**config.mk**
```make
export PLATFORM = ihp-sg13g2
export DESIGN_NAME = div_issue_ctrl
export DESIGN_NICKNAME = d
export VERILOG_FILES = /design/src/rtl/div_issue_ctrl.sv
export SDC_FILE = /design/constraint.sdc
export NUM_CORES = 1
export LEC_CHECK = 0
export BUFFER_PORTS_ARGS = -buffer_cell sg13g2_buf_2
export CORE_MARGIN = 20
export CORE_UTILIZATION = 40
export CTS_CLUSTER_DIAMETER = 100
export DETAILED_ROUTE_END_ITERATION = 16
export HOLD_SLACK_MARGIN = 0.03
export PLACE_DENSITY = 0.7
export SLEW_MARGIN = 20
export SYNTH_ARGS = -nofsm -noshare
export SYNTH_HDL_FRONTEND = slang
export SYNTH_SLANG_ARGS = --single-unit
```
**constraint.sdc**
```tcl
create_clock -name div_clk -period 1.7 [get_ports div_clk]
set_clock_uncertainty 0.1 [all_clocks]
set_input_delay 0.085 -clock div_clk [delete_from_list [all_inputs] [get_ports div_clk]]
set_output_delay 0.085 -clock div_clk [all_outputs]
set_load 0.1 [all_outputs]
```
**src/rtl/div_issue_ctrl.sv**
```systemverilog
// div_issue_ctrl: issue/collect controller between the EXE stage and the
// 32-cycle iterative divider. Holds operands stable for the divider, captures
// its result, resolves divide-by-zero locally and aborts cleanly on flush.
module div_issue_ctrl #(
  parameter int TAG_W = 5
) (
  input  logic             div_clk,
  input  logic             rst,
  input  logic             req_valid,
  output logic             req_ready,
  input  logic             req_signed,
  input  logic [31:0]      req_x,
  input  logic [31:0]      req_y,
  input  logic [TAG_W-1:0] req_tag,
  input  logic             cancel,
  output logic             res_valid,
  input  logic             res_ready,
  output logic [31:0]      res_q,
  output logic [31:0]      res_r,
  output logic [TAG_W-1:0] res_tag,
  output logic             res_dbz,
  output logic             dv_rst,
  output logic             dv_div,
  output logic             dv_signed,
  output logic [31:0]      dv_x,
  output logic [31:0]      dv_y,
  input  logic [31:0]      dv_s,
  input  logic [31:0]      dv_r,
  input  logic             dv_done
);

  typedef enum logic [1:0] {
    IDLE = 2'd0,
    RUN  = 2'd1,
    HOLD = 2'd2
  } state_t;

  state_t             state_r;
  state_t             state_nxt_s;
  logic               accept_s;
  logic               dbz_s;
  logic               capture_s;
  logic [31:0]        op_x_r;
  logic [31:0]        op_y_r;
  logic               op_signed_r;
  logic [TAG_W-1:0]   op_tag_r;

  // A new request may land in IDLE, or in HOLD on the same edge the held
  // result is consumed; a flush blocks acceptance altogether.
  assign req_ready = ~cancel & ((state_r == IDLE) | ((state_r == HOLD) & res_ready));
  assign accept_s  = req_valid & req_ready;
  assign dbz_s     = (req_y == 32'd0);

  // Cancel wins over a coincident dv_done, so the result is only taken when
  // the op is still live.
  assign capture_s = (state_r == RUN) & dv_done & ~cancel;

  // The divider is cleared only through its reset; a flush during RUN is the
  // sole mid-operation path.
  assign dv_rst    = rst | (cancel & (state_r == RUN));
  assign dv_div    = (state_r == RUN) & ~cancel;

  // Operand registers feed the divider directly so the inputs stay constant
  // until completion, when the divider re-reads the signs.
  assign dv_x      = op_x_r;
  assign dv_y      = op_y_r;
  assign dv_signed = op_signed_r;

  assign res_valid = (state_r == HOLD);

  // State register.
  always_ff @(posedge div_clk) begin
    if (rst) begin
      state_r <= IDLE;
    end else begin
      state_r <= state_nxt_s;
    end
  end

  // Next-state selection; a zero divisor bypasses the divider entirely.
  always_comb begin
    state_nxt_s = state_r;
    case (state_r)
      IDLE: begin
        if (accept_s) begin
          state_nxt_s = dbz_s ? HOLD : RUN;
        end else begin
          state_nxt_s = IDLE;
        end
      end
      RUN: begin
        if (cancel) begin
          state_nxt_s = IDLE;
        end else if (dv_done) begin
          state_nxt_s = HOLD;
        end else begin
          state_nxt_s = RUN;
        end
      end
      HOLD: begin
        if (cancel) begin
          state_nxt_s = IDLE;
        end else if (res_ready) begin
          if (accept_s) begin
            state_nxt_s = dbz_s ? HOLD : RUN;
          end else begin
            state_nxt_s = IDLE;
          end
        end else begin
          state_nxt_s = HOLD;
        end
      end
      default: begin
        state_nxt_s = IDLE;
      end
    endcase
  end

  // Operand capture on every accepted request.
  always_ff @(posedge div_clk) begin
    if (rst) begin
      op_x_r      <= 32'd0;
      op_y_r      <= 32'd0;
      op_signed_r <= 1'b0;
      op_tag_r    <= '0;
    end else if (accept_s) begin
      op_x_r      <= req_x;
      op_y_r      <= req_y;
      op_signed_r <= req_signed;
      op_tag_r    <= req_tag;
    end else begin
      op_x_r      <= op_x_r;
      op_y_r      <= op_y_r;
      op_signed_r <= op_signed_r;
      op_tag_r    <= op_tag_r;
    end
  end

  // Result registers: loaded directly for divide-by-zero, otherwise from the
  // divider when it finishes.
  always_ff @(posedge div_clk) begin
    if (rst) begin
      res_q   <= 32'd0;
      res_r   <= 32'd0;
      res_tag <= '0;
      res_dbz <= 1'b0;
    end else if (accept_s) begin
      if (dbz_s) begin
        res_q   <= 32'hFFFF_FFFF;
        res_r   <= req_x;
        res_tag <= req_tag;
        res_dbz <= 1'b1;
      end else begin
        res_dbz <= 1'b0;
      end
    end else if (capture_s) begin
      res_q   <= dv_s;
      res_r   <= dv_r;
      res_tag <= op_tag_r;
    end else begin
      res_q   <= res_q;
      res_r   <= res_r;
      res_tag <= res_tag;
      res_dbz <= res_dbz;
    end
  end

endmodule

```
==> impl_results.md, run 1 <==
* Outcome: complete, but fails checks
* Violated checks: max-fanout violations
* Clock Latency Late Sink at 0.37 ns
* Core Area at 28,100 µm²
* Cell count after synthesis at 645
* Cell area after placement at 15,000 µm²
* Max Cap Violations at 0
* Initial antenna violation count at 0
* Overall Global Routing Usage at 10.7%
* Area Growth Syn to Fin at 66.9%
* Int Pwr at 0.00786 W
* First DRT Iteration DRCs at 464
* DR vias at 6,896
* Crit path max-delay cell type: dlygate4sd3_1
* Final instance area at 19,100 µm²
* CP Class: in -> reg
* Pwr/cell area at 510 nW/µm²
* Actual slew at the worst max-slew pin at 0.239 ns
* Vias in the first global route at 7,038
* Sw Pwr at 0.00190 W
* Startpoint Class: primary input
* Number of fill cells at 1,259
* PnR Total Power at 0.00977 W
* Final worst-path cycle share at 96.4%
* Relative slew slack at 90.5%
* Placer Congestion at 0.619
* Final setup vio count at 0
* Post-DRT Antenna Nets at 0
* Metal3 Track Usage GR at 15.6%
* WHS Path Cells at 4
* Mapped cell area at 11,500 µm²
* CTS tree: built
* Cell taking the most area after synthesis: dfrbpq_1
* Sw frac at 19.5%
* CP Data Required Time at 1.86 ns
* Avg Vias per Cell at 5.24
* Largest net degree at the start of global routing at 17
* Post-synth top cells: dfrbpq_1 (142), nand2_1 (141), inv_1 (104)
* Total CTS buffers at 49
* Combinational share of power at 10.6%
* CTS Sinks at 142
* First-pass GRT wire length at 52.6 mm
* Top cells by area, synth: dfrbpq_1 (61%), nand2_1 (8.9%), a21oi_1 (5.8%), inv_1 (4.9%), a221oi_1 (4.2%)
* Tapcell Cnt at 0
* Crit path capture type: flip-flop
* CTS clock-pin slew for the worst setup and hold paths at 0.03 ns
* Setup WS post-layout at 0.0613 ns
* Slowest stage delay, CP at 0.39 ns
* H-tree depth at 5
* Sequential fraction of design power at 48.1%
* Gr busiest metal: Metal2
* Die Ht at 209 µm
* Total grt overflow at 0
* Min-Delay Path Class: in -> reg
* Worst path cell trace: dlygate4sd3_1 -> buf_2 -> nor4_2 -> nand4_1 -> buf_2 -> nor3_2 -> nor2_2 -> a221oi_1 -> dlygate4sd3_1
* LEAKAGE at 739 nW
* Diodes inserted at 0
* Dominant synthesized flop cell: dfrbpq_1
* Final Hold Viols at 0
* DP Wirelength at 25.0 mm
* Post-placement worst setup slack at 0.123 ns
* Top cell type's share of synthesized area at 60.7%
* Grt Metal2 use at 27.9%
* Avg Inst Size Synth at 17.8 µm²
* Die footprint at 43,800 µm²
* Root buffer cell: buf_8
* Slew Viols, Final at 0
* DRC viols at 0
* Placed cell count at 1,097
* Standard-cell rows at 44
* Starting Density at 40.8%
* Metal4 usage at 0.826%
* Max VDD drop at 0.0222 V
* RSZ-0062 raised after global routing: yes
* Final wirelength at 35.6 mm
* CTS max path bufs at 3
* Worst reg-to-reg path cell count at 8
* FF+latch count, synth at 142
* WP data arrival at 1.79 ns
* Die span in x at 209 µm
* Sequential area share after synthesis at 60.7%
* Post-synthesis cell type count at 26
* Boundary pin count at 279
* Share of cells above drive strength 1 at 27.5%
* Pins over their fanout limit at 1
* Worst Path Max Fanout at 5
* DR pass1 iterations at 5
* Highest Clock Rate at 0.610 GHz
* Wirelength per Cell at 27.1 µm
* Layout Cells excl Fill at 1,315
* Count leader, synth: dfrbpq_1
* Yosys Warn Count at 1
* Clock share of power at 41.3%
* PortBufs at 278
* Fin nets at 1,443
* Final Critical Period at 1.64 ns
==> flip-flops by register name, indices dropped and copies added, names as in the netlist <==
name / count
res_q: 32
op_tag_r: 5
state_r: 2
res_tag: 5
dv_x: 32
dv_y: 32
res_r: 32
dv_signed: 1
res_dbz: 1
==> power groups by stage <==
stage / logic (W) / registers [W] / clock network (W)
after detailed placement: 0.000799 / 0.00473 / 0
final: 0.00104 / 0.00469 / 0.00403
after global placement: 0.000794 / 0.00473 / 0
after CTS: 0.00101 / 0.00469 / 0.00407
after global routing: 0.00110 / 0.00470 / 0.00426
after floorplan: 0.000212 / 0.00505 / 0
==> repair_timing <==
item	4_1_cts	5_1_grt
hold buffers	149	0
endpoints found under the setup margin	0	31
gates resized for setup	0	14
endpoints found under the hold margin	142	0
setup buffers	0	6
==> final cells by class <==
| cell class | count | area, µm² | area share, % |
|---|---|---|---|
| clock buffer | 49 | 1500 | 7.86 |
| clock inverter | 14 | 76.2 | 0.398 |
| inverter | 104 | 566 | 2.96 |
| multi-input combinational | 350 | 3310 | 17.3 |
| sequential | 142 | 6960 | 36.4 |
| tie | 142 | 1030 | 5.38 |
| timing repair buffer | 514 | 5700 | 29.8 |
==> critical path: cells and delay by family <==
family | cells | cell delay, ns
AOI/OAI and AO/OA | 1 | 0.13
buffers and inverters | 4 | 0.99
and+or+nand+nor | 4 | 0.58
==> worst paths after layout <==
kind                                 start     endpoint  slack [ns]
worst max register to register  state_r[0]  op_tag_r[3]        0.13
worst min-delay path               dv_s[1]     res_q[1]        0.18
worst max-delay path              req_y[2]    res_q[18]        0.06
worst min register to register    dv_x[14]     dv_x[14]        0.19
==> cell usage in the layout, fill, tap and decap left out, types with 3 or more instances in the layout <==
cell           Yosys  routed
nand2_1          141     141
a22oi_1           37      37
buf_2              4     290
dfrbpq_1         142     141
buf_8             15      37
buf_4              6       3
buf_1             22      68
a21oi_1           73      73
o21ai_1           39      39
tiehi              1     142
dlygate4sd3_1      0     149
inv_1            104     118
nor4_2             8       9
a221oi_1          33      33
buf_16             0      16
==> cells by family (layout without fill, tap and decap cells) <==
group                  Yosys count  count (layout)  share of synthesized area, %
buffers and inverters          152             681                          10.6
AND/OR/NAND/NOR                167             167                          12.0
flip-flops                     142             142                          60.7
other                            1             142                        0.0633
AO/OA/AOI/OAI                  183             183                          16.6
==> layer usage <==
metal | share of wire, % | vias to the layer above | wire [µm]
Metal1 | - | 3449 | -
Metal2 | 54 | 3164 | 19100
Metal3 | 41 | 281 | 14400
Metal4 | 5.9 | 2 | 2110
Metal5 | 0.0028 | - | 1
==> through the flow <==
stage | utilization, % | hold WS [ns] | TNS (ns)
final | 68.1 | 0.177 | 0
after global routing | 68.1 | 0.133 | -0.00120
after CTS | 67.8 | 0.147 | 0
after detailed placement | 53.5 | 0.164 | 0
after global placement | 53.5 | 0.160 | 0
after floorplan | - | 0.0908 | 0
Power figures use the tool's default switching activity.
==> run 2, diff against run 1 <==
- CORE_UTILIZATION: 40 -> 50
- PLACE_DENSITY: 0.7 -> 0.92
==> impl_results.md, run 2 (same netlist as run 1, synthesis figures left out) <==
* First DRT Iteration DRCs at 840
* First-pass GRT wire length at 59.6 mm
* Metal4 Wirelength at 4.73 mm
* Initial antenna violation count at 0
* Most frequent cells in the layout: buf_2 (292), tiehi (142), nand2_1 (141), dfrbpq_1 (141), dlygate4sd3_1 (139)
* PnR Total Power at 0.00985 W
* CP Data Required Time at 1.82 ns
* Post-placement worst setup slack at 0.0863 ns
* Total CTS buffers at 49
* Pwr/cell area at 520 nW/µm²
* DRC viols at 0
* Share of cells above drive strength 1 at 28.0%
* Starting Density at 51.5%
* Die span in x at 191 µm
* PortBufs at 278
* DP Wirelength at 25.3 mm
* Max VDD drop at 0.00630 V
* Setup WS post-layout at 0.0842 ns
* Final Critical Period at 1.62 ns
* Final worst-path cycle share at 95.0%
* Relative slew slack at 90.4%
* CTS tree: built
* CTS max path bufs at 3
* Die Ht at 191 µm
* Final wirelength at 41.6 mm
* Pins over their fanout limit at 1
* CTS clock-pin slew for the worst setup and hold paths at 0.03 ns
* Placer Congestion at 0.600
* Clock Latency Late Sink at 0.37 ns
* Actual slew at the worst max-slew pin at 0.240 ns
* LEAKAGE at 404 nW
* CTS Sinks at 142
* Post-DRT Antenna Nets at 0
* Tapcell Cnt at 0
* Metal3 routed WL at 14.8 mm
* Total grt overflow at 0
* Final setup vio count at 0
* Core Area at 22,300 µm²
* Most common cell after layout, fill and taps aside: buf_2
* DR pass1 iterations at 5
* Die footprint at 36,700 µm²
* Slew Viols, Final at 0
* Outcome: complete, but fails checks
* Boundary pin count at 279
* Root buffer cell: buf_8
* Vias in the first global route at 7,332
* Worst Path Max Fanout at 8
* Diodes inserted at 0
* Largest net degree at the start of global routing at 17
* Fin nets at 1,426
* Violated checks: max-fanout violations
* Wl on Metal2 at 22.0 mm
* Wirelength per Cell at 32.0 µm
* Highest Clock Rate at 0.619 GHz
* H-tree depth at 5
* DR vias at 7,637
* WP data arrival at 1.74 ns
* CP Class: reg -> reg
* Area Growth Syn to Fin at 65.2%
* Standard-cell rows at 39
* Crit path capture type: flip-flop
* Startpoint Class: flip-flop
* Min-Delay Path Class: in -> reg
* Overall Global Routing Usage at 14.9%
* Final Hold Viols at 0
* Max Cap Violations at 0
* Avg Vias per Cell at 5.88
* Number of fill cells at 698
[run 2: layout make-up]
cell class	instances	area [µm²]	area share, %
tie	142	1030	5.44
multi-input combinational	350	3320	17.5
clock buffer	49	1500	7.94
sequential	142	6960	36.7
inverter	104	566	2.99
timing repair buffer	497	5490	29.0
clock inverter	14	76.2	0.402
[run 2: worst paths after layout]
| check | startpoint | to | slack, ns | depth (start not counted) |
|---|---|---|---|---|
| setup / recovery | state_r[0] | res_q[21] | 0.08 | 7 |
| hold / removal | req_valid | dv_x[4] | 0.06 | 4 |
| setup reg to reg | state_r[0] | res_q[21] | 0.08 | 7 |
| hold reg to reg | res_r[0] | res_r[0] | 0.19 | 2 |
[run 2: worst max-delay path, cell delays in order, from the launching register on]
cell and delay (ns):
dfrbpq_1 0.22, inv_1 0.10, nor4_2 0.19, buf_1 0.15, buf_1 0.19, buf_1 0.22, buf_2 0.18, a221oi_1 0.12
[run 2: what timing repair did]
item | CTS | global route
setup endpoints to repair | 0 | 62
setup buffers | 0 | 7
gates resized for setup | 0 | 19
endpoints found under the hold margin | 142 | 0
hold buffers | 140 | 0
[run 2: metal layers]
metal,up-vias,track usage [%],share of wire [%]
Metal4,8,3.49,11
Metal1,3414,-,-
Metal5,-,0,0.087
Metal2,3664,41.1,53
Metal3,551,18.3,36
[run 2: report_power, final]
group	switching, W	internal (W)
Clock	0.00128	0.00281
Combinational	0.000678	0.000380
Sequential	0.0000404	0.00466
Total	0.00200	0.00785
[run 2: stage by stage]
step                      instances  util [%]  setup TNS, ns  cell area, µm²  hold slack (ns)
after floorplan                 786         -              0           12500           0.0908
after global placement         1088      67.1              0           15000            0.150
after detailed placement       1088      67.1              0           15000            0.157
after CTS                      1291      84.4              0           18800           0.0356
after global routing           1298      85.0        -0.0710           18900           0.0597
final                          1298      85.0              0           18900           0.0626
==> run 3, diff against run 2 <==
- CELL_PAD_IN_SITES_DETAIL_PLACEMENT: default -> 1
- CELL_PAD_IN_SITES_GLOBAL_PLACEMENT: default -> 1
- CORE_UTILIZATION: 50 -> 38
- PLACE_DENSITY: 0.92 -> 0.9
==> impl_results.md, run 3 (same netlist as run 1, synthesis figures left out) <==
* Final Hold Viols at 0
* Root buffer cell: buf_8
* Max VDD drop at 0.0204 V
* First DRT Iteration DRCs at 497
* Sw Pwr at 0.00200 W
* DRC viols at 0
* DR pass1 iterations at 5
* Crit path capture type: flip-flop
* Diodes inserted at 0
* Startpoint Class: primary input
* Slew Viols, Final at 0
* Metal3 routed WL at 15.8 mm
* Placer Congestion at 0.579
* Core Area at 29,500 µm²
* CP Data Required Time at 1.80 ns
* Crit path max-delay cell type: dlygate4sd3_1
* CTS clock-pin slew for the worst setup and hold paths at 0.03 ns
* Setup WS post-layout at 0.0484 ns
* CTS tree: built
* Int Pwr at 0.00785 W
* LEAKAGE at 671 nW
* Sequential fraction of design power at 47.7%
* Clock share of power at 41.7%
* Largest net degree at the start of global routing at 17
* Final core utilization at 64.2%
* Combinational share of power at 10.7%
* Tapcell Cnt at 0
* Fin nets at 1,430
* Metal4 Wirelength at 2.53 mm
* Highest Clock Rate at 0.605 GHz
* Die footprint at 45,700 µm²
* Overall Global Routing Usage at 12.2%
* Final worst-path cycle share at 97.2%
* Worst reg2reg setup slack at 0.08 ns
* Pwr/cell area at 520 nW/µm²
* Post-placement worst setup slack at 0.0808 ns
* CTS Sinks at 142
* Boundary pin count at 279
* WP data arrival at 1.75 ns
* Relative slew slack at 90.2%
* Actual slew at the worst max-slew pin at 0.246 ns
* PnR Total Power at 0.00985 W
* Placed cell count at 1,088
* Cell mode on critical path: buf_2
* Violated checks: max-fanout violations
* RSZ-0062 raised after global routing: yes
* Starting Density at 38.9%
* Worst path cell trace: dlygate4sd3_1 -> buf_2 -> nor4_2 -> nand4_1 -> buf_2 -> nor3_2 -> nor2_2 -> buf_1 -> a221oi_1
* Die span in x at 214 µm
* Layout Cells excl Fill at 1,302
* Standard-cell rows at 45
* PortBufs at 278
* Final Critical Period at 1.65 ns
* Sw frac at 20.3%
* Avg Vias per Cell at 5.50
* Wirelength per Cell at 32.6 µm
* Share of cells above drive strength 1 at 27.8%
* Min-delay src: req_x[19]
* Most frequent cells in the layout: buf_2 (296), dfrbpq_1 (142), tiehi (142), dlygate4sd3_1 (142), nand2_1 (141)
* Worst Path Max Fanout at 8
* Slowest stage delay, CP at 0.38 ns
* Reg-to-Reg End: state_r[0]
* CP Class: in -> reg
* Die Ht at 214 µm
* Min-Delay Path Class: in -> reg
* FF-to-FF Start: state_r[1]
* Most common cell after layout, fill and taps aside: buf_2
* Outcome: complete, but fails checks
* Initial antenna violation count at 0
* Total CTS buffers at 49
* Wl on Metal2 at 24.2 mm
* Pins over their fanout limit at 1
* Max Cap Violations at 0
* Final setup vio count at 0
* Clock Latency Late Sink at 0.37 ns
* Worst reg-to-reg path cell count at 7
* Area Growth Syn to Fin at 65.0%
* Final wirelength at 42.5 mm
* DP Wirelength at 27.2 mm
* CTS max path bufs at 3
* Post-DRT Antenna Nets at 0
* DR vias at 7,165
* H-tree depth at 5
* First-pass GRT wire length at 61.0 mm
* Vias in the first global route at 7,461
* Worst-case hold path end point: dv_x[19]
* WHS Path Cells at 4
* Total grt overflow at 0
run 3: timing repair:
item,CTS,global route
resized for setup,0,15
setup endpoints to repair,0,78
hold buffers,142,0
hold endpoints to repair,142,0
setup buffers,0,9
run 3: final cells by class:
class | instances | area [µm²]
Tie cell | 142 | 1030
Sequential cell | 142 | 6960
Timing Repair Buffer | 501 | 5480
Inverter | 104 | 566
Fill cell | 1929 | 10500
Multi-Input combinational cell | 350 | 3310
Clock inverter | 14 | 76.2
Clock buffer | 49 | 1500
run 3: critical path: cells and delay by family:
kind	cells	cell delay (ns)
buffers and inverters	4	0.79
AOI/OAI and AO/OA	1	0.21
and+or+nand+nor	4	0.66
run 3: how the worst max path moves through the flow:
stage / startpoint / to / slack (ns)
global placement: req_y[15] / res_r[28] / 0.14
CTS: req_y[15] / res_r[31] / 0.07
floorplan: state_r[0] / dv_x[3] / 0.25
detailed placement: req_y[18] / res_r[31] / 0.08
finish: req_y[7] / res_q[28] / 0.05
global route: state_r[0] / res_r[25] / -0.04
run 3: power by group through the flow:
stage / clock network [W] / logic [W] / registers, W
5_1_grt: 0.00431 / 0.00111 / 0.00470
2_1_floorplan: 0 / 0.000212 / 0.00505
3_3_place_gp: 0 / 0.000788 / 0.00472
6_report: 0.00410 / 0.00105 / 0.00470
3_5_place_dp: 0 / 0.000799 / 0.00473
4_1_cts: 0.00407 / 0.00101 / 0.00469
run 3: routing by layer:
| metal | vias up | share of wire, % | global-route usage, % |
|---|---|---|---|
| Metal5 | - | 0 | 0 |
| Metal4 | 0 | 6.0 | 1.29 |
| Metal3 | 264 | 37 | 15.6 |
| Metal2 | 3464 | 57 | 34.1 |
| Metal1 | 3437 | - | - |
run 3: per-stage QoR:
step | setup TNS [ns] | cell area, µm² | hold slack, ns
after global routing | -0.126 | 18900 | 0.166
after global placement | 0 | 14900 | 0.157
after floorplan | 0 | 12500 | 0.0908
after CTS | 0 | 18800 | 0.151
final | 0 | 18900 | 0.178
after detailed placement | 0 | 14900 | 0.171
